File: config.mk
export PLATFORM = asap7
export DESIGN_NAME = switch_debounce
export DESIGN_NICKNAME = d
export VERILOG_FILES = /design/src/rtl/switch_debounce.sv
export SDC_FILE = /design/constraint.sdc
export NUM_CORES = 1
export LEC_CHECK = 0
export BUFFER_PORTS_ARGS = -buffer_cell BUFx2_ASAP7_75t_R
export CAP_MARGIN = 10
export CORE_AREA = 1 1 14.2 15.7
export CORNER = BC
export DETAILED_ROUTE_END_ITERATION = 10
export DIE_AREA = 0 0 15.2 16.7
export PLACE_DENSITY = 0.59
export SYNTH_ARGS = -nofsm -noshare
export SYNTH_HDL_FRONTEND = slang
export SYNTH_SLANG_ARGS = --single-unit
File: constraint.sdc
# times in ps, capacitances in fF
create_clock -name CLK -period 695 [get_ports CLK]
set_clock_uncertainty 5 [all_clocks]
set_input_delay 208.5 -clock CLK [delete_from_list [all_inputs] [get_ports CLK]]
set_output_delay 208.5 -clock CLK [all_outputs]
set_load 2 [all_outputs]
File: src/rtl/switch_debounce.sv
// Multi-channel switch conditioner: two-flop synchroniser, per-channel stability
// counter FSM, registered clean level plus single-cycle rise/fall strobes.
module switch_debounce #(
  parameter int unsigned CHANNELS  = 4,
  parameter int unsigned COUNT_MAX = 1000000
) (
  input  logic                CLK,
  input  logic                RST_N,
  input  logic [CHANNELS-1:0] SW,
  output logic [CHANNELS-1:0] LEVEL,
  output logic [CHANNELS-1:0] RISE,
  output logic [CHANNELS-1:0] FALL
);

  localparam int unsigned CNT_W = $clog2(COUNT_MAX);
  localparam logic [CNT_W-1:0] CNT_LAST = CNT_W'(COUNT_MAX - 1);

  localparam logic [1:0] STABLE_LOW  = 2'd0;
  localparam logic [1:0] PEND_HIGH   = 2'd1;
  localparam logic [1:0] STABLE_HIGH = 2'd2;
  localparam logic [1:0] PEND_LOW    = 2'd3;

  logic [CHANNELS-1:0] s1;
  logic [CHANNELS-1:0] s2;
  logic [1:0]          state     [CHANNELS];
  logic [1:0]          state_nxt [CHANNELS];
  logic [CNT_W-1:0]    cnt       [CHANNELS];
  logic [CNT_W-1:0]    cnt_nxt   [CHANNELS];
  logic [CHANNELS-1:0] level_nxt;
  logic [CHANNELS-1:0] rise_nxt;
  logic [CHANNELS-1:0] fall_nxt;

  // Two-flop synchroniser; only s2 reaches the FSM.
  always_ff @(posedge CLK or negedge RST_N) begin
    if (!RST_N) begin
      s1 <= '0;
      s2 <= '0;
    end else begin
      s1 <= SW;
      s2 <= s1;
    end
  end

  // State, counter and registered outputs.
  always_ff @(posedge CLK or negedge RST_N) begin
    if (!RST_N) begin
      for (int unsigned i = 0; i < CHANNELS; i++) begin
        state[i] <= STABLE_LOW;
        cnt[i]   <= '0;
      end
      LEVEL <= '0;
      RISE  <= '0;
      FALL  <= '0;
    end else begin
      for (int unsigned i = 0; i < CHANNELS; i++) begin
        state[i] <= state_nxt[i];
        cnt[i]   <= cnt_nxt[i];
      end
      LEVEL <= level_nxt;
      RISE  <= rise_nxt;
      FALL  <= fall_nxt;
    end
  end

  // Next-state logic; counter is zero outside the pending states.
  always_comb begin
    level_nxt = LEVEL;
    rise_nxt  = '0;
    fall_nxt  = '0;
    for (int unsigned i = 0; i < CHANNELS; i++) begin
      state_nxt[i] = state[i];
      cnt_nxt[i]   = '0;
      case (state[i])
        STABLE_LOW: begin
          if (s2[i]) state_nxt[i] = PEND_HIGH;
        end
        PEND_HIGH: begin
          if (!s2[i]) begin
            state_nxt[i] = STABLE_LOW;
          end else if (cnt[i] == CNT_LAST) begin
            state_nxt[i] = STABLE_HIGH;
            level_nxt[i] = 1'b1;
            rise_nxt[i]  = 1'b1;
          end else begin
            cnt_nxt[i] = CNT_W'(cnt[i] + 1'b1);
          end
        end
        STABLE_HIGH: begin
          if (!s2[i]) state_nxt[i] = PEND_LOW;
        end
        PEND_LOW: begin
          if (s2[i]) begin
            state_nxt[i] = STABLE_HIGH;
          end else if (cnt[i] == CNT_LAST) begin
            state_nxt[i] = STABLE_LOW;
            level_nxt[i] = 1'b0;
            fall_nxt[i]  = 1'b1;
          end else begin
            cnt_nxt[i] = CNT_W'(cnt[i] + 1'b1);
          end
        end
        default: state_nxt[i] = STABLE_LOW;
      endcase
    end
  end

endmodule
==> results of run 1 <==
[per-stage QoR]
stage	setup WS, ps	instance area, um2	hold slack [ps]	instances
finish	352.7	84.51	23.97	716
global route	346.0	84.51	23.91	716
CTS	350.8	84.51	24.76	716
detailed placement	408.5	83.12	26.40	701
global placement	410.3	83.12	26.08	701
floorplan	423.9	79.46	25.83	585
[registers in the layout, indices dropped and copies added (netlist names)]
name,count
RISE,4
state,8
LEVEL,4
cnt,80
FALL,4
s2,4
s1,4
[cell usage in the layout, fill, tap and decap left out, types with 3 or more instances in the layout]
cell         instances
DFFASRHQNx1        108
TIEHIx1            108
AND3x1              68
NAND2x1             61
INVx1               49
OR3x1               38
OR4x1               25
OR2x2               25
BUFx2               19
AND2x2              16
OAI21x1             15
XOR2x2               9
BUFx4                9
OR5x1                8
XNOR2x2              8
NOR2x1               6
OA21x2               6
AND3x2               3
OR4x2                3
AOI21x1              3
[path summary, 6_finish.rpt]
path	from	to	slack (ps)
setup / recovery	LEVEL[0]	LEVEL[0]	353
hold / removal	s1[3]	s2[3]	24
setup reg to reg	cnt[20]	cnt[39]	432
hold reg to reg	s1[3]	s2[3]	24
max in group asynchronous	RST_N	LEVEL[0]	459
min in group asynchronous	RST_N	cnt[12]	177
[metal layers]
metal	share of wire, %	GRT usage, %
M3	52	11.44
M7	0	0
M6	0	0
M2	41	12.65
M4	4.2	1.128
M5	2.7	2.185
[area by class of cell]
type | instances | area [um2]
inverters | 49 | 2.143
flip-flops and latches | 108 | 40.94
multi-input cells | 310 | 30.78
repair buffers | 18 | 1.385
clock inverters | 4 | 0.3208
fillers | 948 | 106.8
well taps | 108 | 3.149
tie cells | 108 | 4.724
clock buffers | 11 | 1.064
[power by group through the flow]
stage          sequential (mW)  clock, mW  combinational (mW)
4_1_cts                  0.137      0.117              0.0198
6_report                 0.137      0.114              0.0198
3_3_place_gp             0.142          0              0.0196
2_1_floorplan            0.142          0              0.0144
3_5_place_dp             0.142          0              0.0198
5_1_grt                  0.137      0.123              0.0213
[worst max-delay path, delay by kind of cell, from the launching register on]
kind	cells	cell delay [ps]
DFF	1	47
buffers and inverters	2	32
[cell families after synthesis]
| kind of cell | count (synthesis) |
|---|---|
| AO/OA/AOI/OAI | 31 |
| XOR/XNOR | 17 |
| buffers and inverters | 59 |
| flip-flops | 108 |
| other | 1 |
| AND/OR/NAND/NOR | 262 |
==> qor.txt, run 1 <==
Outcome: completed
Fmax: 2.921 GHz
Depth of the most critical reg-to-reg path: 5
Synth cell types: 30
Global-route usage over all layers: 5.592%
Syn_area_per_cell: 0.1564 um2
Crit path arrival time: 129 ps
Fin util: 44.17%
Pint: 0.1779 mW
Post-synthesis xor/xnor area fraction: 3.646%
First DRT Iteration DRCs: 60
CP Cell Sequence: INVx1 -> BUFx2
First-pass GRT wire length: 1.901 mm
Crit share post-route: 49.26%
CP startpoint kind: flip-flop
Length of routed wiring on M2: 460 um
WL final: 1.122 mm
Routability cong.: 0.5438
Simple-gate share of the synthesized area: 32.58%
CTS tree: done
Post-synthesis sequential area ratio: 54.75%
DR WL M3: 584 um
Post-CTS Resized: 0
Worst-path clk slew: 22 ps
Top-count cell post-synth: DFFASRHQNx1
Area contributors post-synth: DFFASRHQNx1 (55%), AND3x1 (8.0%), NAND2x1 (7.1%), OR3x1 (4.4%), OR4x1 (3.4%)
Max transition margin: 44.86%
Critical path class: reg -> out
CTS max path bufs: 2
Fraction of layout cells with a size suffix above 1: 18.75%
Combinational Power Share: 7.3%
Leak pwr: 34.86 nW
DRT antenna net count: 0
FF+latch count, synth: 108
Pins Over Slew Limit: 0
Area of the core: 191.3 um2
Yosys warnings: 1
Clock Tree Root: BUFx4
PortBufs: 17
TNS Setup: 0 ps
Post-synth top flop: DFFASRHQNx1
Wire length on M4: 47 um
Overall power: 0.2715 mW
Total of max-cap violations: 0
Ys async rst share: 100.0%
ANT cells: 0
Max VDD drop: 0.001003 V
Final Setup Violations: 0
Slowest-stage cell, CP: DFFASRHQNx1
Io pins: 18
Area share of fa/ha/maj cells after synthesis: 0%
Rows: 54
Drt pass-1 iters: 3
Die Wd: 15.20 um
Die span in y: 16.70 um
Worst hold-check path type: reg -> reg
Clk sinks: 108
Largest net degree at the start of global routing: 109
Power per Cell Area: 3212 mW/mm2
Cells on Worst Hold Path: 1
Vias in the first global route: 4217
Via count: 4489
Initial Util: 39.09%
Slew @ Worst Pin: 176.5 ps
Worst path max stage delay: 47 ps
Die Area: 253.8 um2
Worst skew pair latency: 51 ps
Total global routing overflow: 0
Area delta synth->final: 13.00%
Detailed Place HPWL: 753.5 um
Post-synthesis compound-gate area fraction: 4.933%
Largest family of logic cells by synthesized area: simple AND/OR/NAND/NOR gates
Total CTS buffers: 9
Vias/cell: 6.270
Crit end category: output port
RSZ-0062 raised after global routing: no
Nets@finish: 610
Mapped cell area: 74.78 um2
WL per Instance: 1.567 um
H-tree levels: 3
Post-CTS Hold Fix Bufs: 0
Critical-path maximum fanout: 3
Clock power share: 42.1%
Synth area leader: DFFASRHQNx1
Setup bufs post-CTS: 0
Reg power frac: 50.6%
Switching share of total power: 34.46%
Count of final hold-check violations: 0
Top cells by count, synth: DFFASRHQNx1 (108), AND3x1 (68), NAND2x1 (61)
DRC Markers: 0
Worst EP required: 482 ps
Minimum clock period: 342.3 ps
Mapped Cells: 478
Share of the synthesized area in the top cell type: 54.75%
P_sw: 0.09355 mW
Power figures use the tool's default switching activity.
==> inputs of run 2 (changes only) <==
==> constraint.sdc (replaced) <==
# times in ps, capacitances in fF
create_clock -name CLK -period 330 [get_ports CLK]
set_clock_uncertainty 5 [all_clocks]
set_input_delay 99 -clock CLK [delete_from_list [all_inputs] [get_ports CLK]]
set_output_delay 99 -clock CLK [all_outputs]
set_load 2 [all_outputs]
==> qor.txt, run 2 (synthesis results as in run 1) <==
Largest register by flop count: cnt
Post-CTS Hold Fix Bufs: 0
Combinational Power Share: 7.2%
WHS: 26.39 ps
Max FFs per register: 80
Die span in y: 16.70 um
DRT antenna net count: 0
WL per Instance: 1.535 um
ANT cells: 0
Multi-input gate area: 30.78 um2
Register area: 40.94 um2
Total of max-cap violations: 0
Die Area: 253.8 um2
Clk sinks: 108
Via count: 4524
RSZ-0062 raised after global routing: no
Total CTS buffers: 9
Area of the core: 191.3 um2
Reg power frac: 49.4%
CTS max path bufs: 2
Count of final hold-check violations: 0
TNS Setup: 0 ps
Switching share of total power: 35.94%
H-tree levels: 3
Pins Over Slew Limit: 0
First DRT Iteration DRCs: 102
Crit path arrival time: 296 ps
Critical-path maximum fanout: 20
Routability cong.: 0.5343
Global-route usage over all layers: 5.580%
WL final: 1.104 mm
Worst EP required: 371 ps
PortBufs: 17
Setup WS post-layout: 74.89 ps
P_sw: 0.2102 mW
DRC Markers: 0
Crit share post-route: 77.31%
Vias in the first global route: 4324
Worst skew pair latency: 51 ps
Rows: 54
Final Setup Violations: 0
Drt pass-1 iters: 3
Worst hold-check path type: reg -> reg
Largest net degree at the start of global routing: 40
Outcome: completed
Commonest cells after routing, fill and taps aside: DFFASRHQNx1 (108), TIEHIx1 (108), AND3x1 (68), NAND2x1 (61), INVx1 (49)
Crit end category: flip-flop
Nets@finish: 612
Clock Tree Root: BUFx4
Overall power: 0.5848 mW
Fraction of layout cells with a size suffix above 1: 19.15%
Slew @ Worst Pin: 101.9 ps
Fmax: 3.920 GHz
Power per Cell Area: 6898 mW/mm2
Largest registers: cnt: 80 flops, state: 8 flops
Area delta synth->final: 13.36%
Fin util: 44.31%
CTS tree: done
Filler cells: 995
Detailed Place HPWL: 769.6 um
Minimum clock period: 255.1 ps
Clock power share: 43.4%
Vias/cell: 6.292
Max transition margin: 68.17%
Setup bufs post-CTS: 0
Max VDD drop: 0.002193 V
Setup slack at placement: 76.61 ps
Io pins: 18
Initial Util: 39.09%
Critical path class: reg -> reg
Leak pwr: 35.06 nW
First-pass GRT wire length: 1.912 mm
Pint: 0.3746 mW
Die Wd: 15.20 um
Worst-path clk slew: 23 ps
Total global routing overflow: 0
Post-CTS Resized: 0
CP startpoint kind: flip-flop
==> run 2: final timing paths <==
path                       startpoint       to  slack, ps  depth (start not counted)
max                           cnt[20]  cnt[37]         75                          5
min                             s1[0]    s2[0]         26                          1
max reg2reg                   cnt[20]  cnt[37]         75                          5
min reg2reg                     s1[0]    s2[0]         26                          1
max in group asynchronous       RST_N  cnt[36]        207                          2
min in group asynchronous       RST_N   cnt[8]         43                          1
==> run 2: critical path, stage by stage, from the launching register on <==
cell and delay, ps:
DFFASRHQNx1 57, OR5x2 51, OR5x1 37, OR3x1 22, AND3x1 47, AND2x4 31
==> run 2: layer usage <==
metal	wire length [um]	share of wire, %	vias up	track usage (%)
M1	-	-	1760	-
M2	449	41	2604	12.87
M3	565	51	134	11.26
M4	55	5.0	26	1.003
M5	34	3.1	0	2.249
M6	0	0	0	0
M7	0	0	-	0
==> run 2: layout make-up <==
type                            count  share of cell area, %
Multi-Input combinational cell    310                  36.31
Sequential cell                   108                  48.30
Tie cell                          108                  5.573
Timing Repair Buffer               20                  1.772
Tap cell                          108                  3.715
Inverter                           49                  2.528
Clock buffer                        9                  1.084
Clock inverter                      7                 0.7224
==> run 2: power groups by stage <==
stage / logic (mW) / clock network (mW) / registers [mW]
2_1_floorplan: 0.0303 / 0 / 0.298
3_3_place_gp: 0.0417 / 0 / 0.298
3_5_place_dp: 0.0419 / 0 / 0.299
4_1_cts: 0.0421 / 0.262 / 0.289
5_1_grt: 0.0455 / 0.275 / 0.289
6_report: 0.0420 / 0.254 / 0.289
==> run 2: stage by stage <==
stage                     instance area [um2]  instances
after floorplan                         79.46        585
after global placement                  83.24        703
after detailed placement                83.24        703
after CTS                               84.77        719
after global routing                    84.77        719
final                                   84.77        719
==> inputs of run 3 (changes only) <==
--- a/config.mk
+++ b/config.mk
@@ -11,7 +11,7 @@
 export CORNER = BC
 export DETAILED_ROUTE_END_ITERATION = 10
 export DIE_AREA = 0 0 15.2 16.7
-export PLACE_DENSITY = 0.59
+export PLACE_DENSITY = 0.61
 export SYNTH_ARGS = -nofsm -noshare
 export SYNTH_HDL_FRONTEND = slang
 export SYNTH_SLANG_ARGS = --single-unit
==> constraint.sdc (replaced) <==
# times in ps, capacitances in fF
create_clock -name CLK -period 230 [get_ports CLK]
set_clock_uncertainty 5 [all_clocks]
set_input_delay 69 -clock CLK [delete_from_list [all_inputs] [get_ports CLK]]
set_output_delay 69 -clock CLK [all_outputs]
set_load 2 [all_outputs]
==> qor.txt, run 3 (synthesis results as in run 1) <==
DRT antenna net count: 0
Power per Cell Area: 9880 mW/mm2
Via count: 4650
RSZ-0062 raised after global routing: no
Detailed Place HPWL: 818.7 um
Leak pwr: 39.85 nW
Filler cells: 990
Die Wd: 15.20 um
Critical-path maximum fanout: 20
Worst EP required: 271 ps
Area of the core: 191.3 um2
P_sw: 0.2934 mW
Crit share post-route: 98.41%
Post-CTS Hold Fix Bufs: 0
Vias/cell: 6.217
Switching share of total power: 33.84%
Clk sinks: 108
Max transition margin: 67.74%
CTS max path bufs: 2
Largest net degree at the start of global routing: 57
Largest registers: cnt: 80 flops, state: 8 flops
Rows: 54
WL per Instance: 1.556 um
Total of max-cap violations: 0
Slew @ Worst Pin: 103.2 ps
Max VDD drop: 0.003173 V
Routability cong.: 0.5164
Die span in y: 16.70 um
WL final: 1.164 mm
TNS Setup: 0 ps
Fmax: 4.418 GHz
Crit end category: flip-flop
First-pass GRT wire length: 1.988 mm
Total CTS buffers: 9
Global-route usage over all layers: 5.850%
Fin util: 45.87%
Reg power frac: 47.5%
Setup WS post-layout: 3.652 ps
H-tree levels: 3
Worst-path clk slew: 24 ps
Count of final hold-check violations: 0
Nets@finish: 641
Outcome: completed
DRC Markers: 0
Area delta synth->final: 17.35%
Setup bufs post-CTS: 0
Total global routing overflow: 0
CP startpoint kind: flip-flop
Critical path class: reg -> reg
Drt pass-1 iters: 4
Final Setup Violations: 0
Clock power share: 44.6%
Commonest cells after routing, fill and taps aside: DFFASRHQNx1 (108), TIEHIx1 (108), AND3x1 (68), NAND2x1 (61), INVx1 (49)
Combinational Power Share: 7.9%
Worst skew pair latency: 51 ps
Io pins: 18
PortBufs: 17
Largest register by flop count: cnt
Clock Tree Root: BUFx4
First DRT Iteration DRCs: 92
CTS tree: done
Crit path arrival time: 267 ps
Max FFs per register: 80
Worst hold-check path type: in -> reg
Initial Util: 39.09%
ANT cells: 0
Die Area: 253.8 um2
Setup slack at placement: 6.609 ps
Minimum clock period: 226.3 ps
Post-CTS Resized: 0
Pint: 0.5736 mW
Fraction of layout cells with a size suffix above 1: 23.13%
Vias in the first global route: 4444
Pins Over Slew Limit: 0
==> run 3: cell types whose count changed in the layout (fill, tap and decap cells not counted) <==
cell    delta
AND3x2     -1
OR4x1      -2
BUFx3     +26
BUFx8      +2
INVx4      -2
INVx3      +1
INVx5      -1
BUFx6f     +3
AND3x4     +1
OR4x2      +2
==> run 3: final timing paths <==
kind | startpoint | endpoint | slack (ps) | depth (start not counted)
max | cnt[3] | cnt[17] | 4 | 5
min | SW[3] | s1[3] | 10 | 1
max reg2reg | cnt[3] | cnt[17] | 4 | 5
min reg2reg | s1[0] | s2[0] | 26 | 1
max in group asynchronous | RST_N | cnt[61] | 159 | 2
min in group asynchronous | RST_N | cnt[46] | 23 | 2
==> run 3: metrics by stage <==
step	cells	area, um2	power [mW]	hold slack, ps
floorplan	585	79.48	0.4711	25.83
CTS	748	87.64	0.8772	7.922
finish	748	87.76	0.8671	9.548
global route	748	87.76	0.9006	5.397
detailed placement	732	85.96	0.4938	26.53
global placement	732	85.96	0.4932	26.39
==> run 3: layout make-up <==
type / instances / area (um2) / share of cell area [%]
clock buffer: 11 / 1.268 / 1.445
clock inverter: 5 / 0.4082 / 0.4652
inverter: 49 / 2.143 / 2.442
multi-input combinational: 310 / 30.91 / 35.22
sequential: 108 / 40.94 / 46.65
tap: 108 / 3.149 / 3.589
tie: 108 / 4.724 / 5.383
timing repair buffer: 49 / 4.214 / 4.801
==> run 3: routing by layer <==
metal	routed length (um)	part of all wire, %	vias up	track usage (%)
M7	0	0	-	0
M6	0	0	0	0
M5	18	1.5	0	1.515
M4	71	6.1	17	1.864
M3	601	52	156	11.74
M2	474	41	2659	13.60
M1	-	-	1818	-
==> run 3: power by group through the flow <==
stage | logic (mW) | registers, mW | clock network [mW]
6_report | 0.0684 | 0.412 | 0.386
5_1_grt | 0.0732 | 0.413 | 0.415
4_1_cts | 0.0679 | 0.412 | 0.397
3_5_place_dp | 0.0677 | 0.426 | 0
3_3_place_gp | 0.0673 | 0.426 | 0
2_1_floorplan | 0.0434 | 0.428 | 0
==> run 3: critical path, cell delays in order (launching register included) <==
cell	delay, ps
DFFASRHQNx1	50
OR5x2	41
OR5x1	35
OR3x1	23
AND3x4	30
OA211x2	34
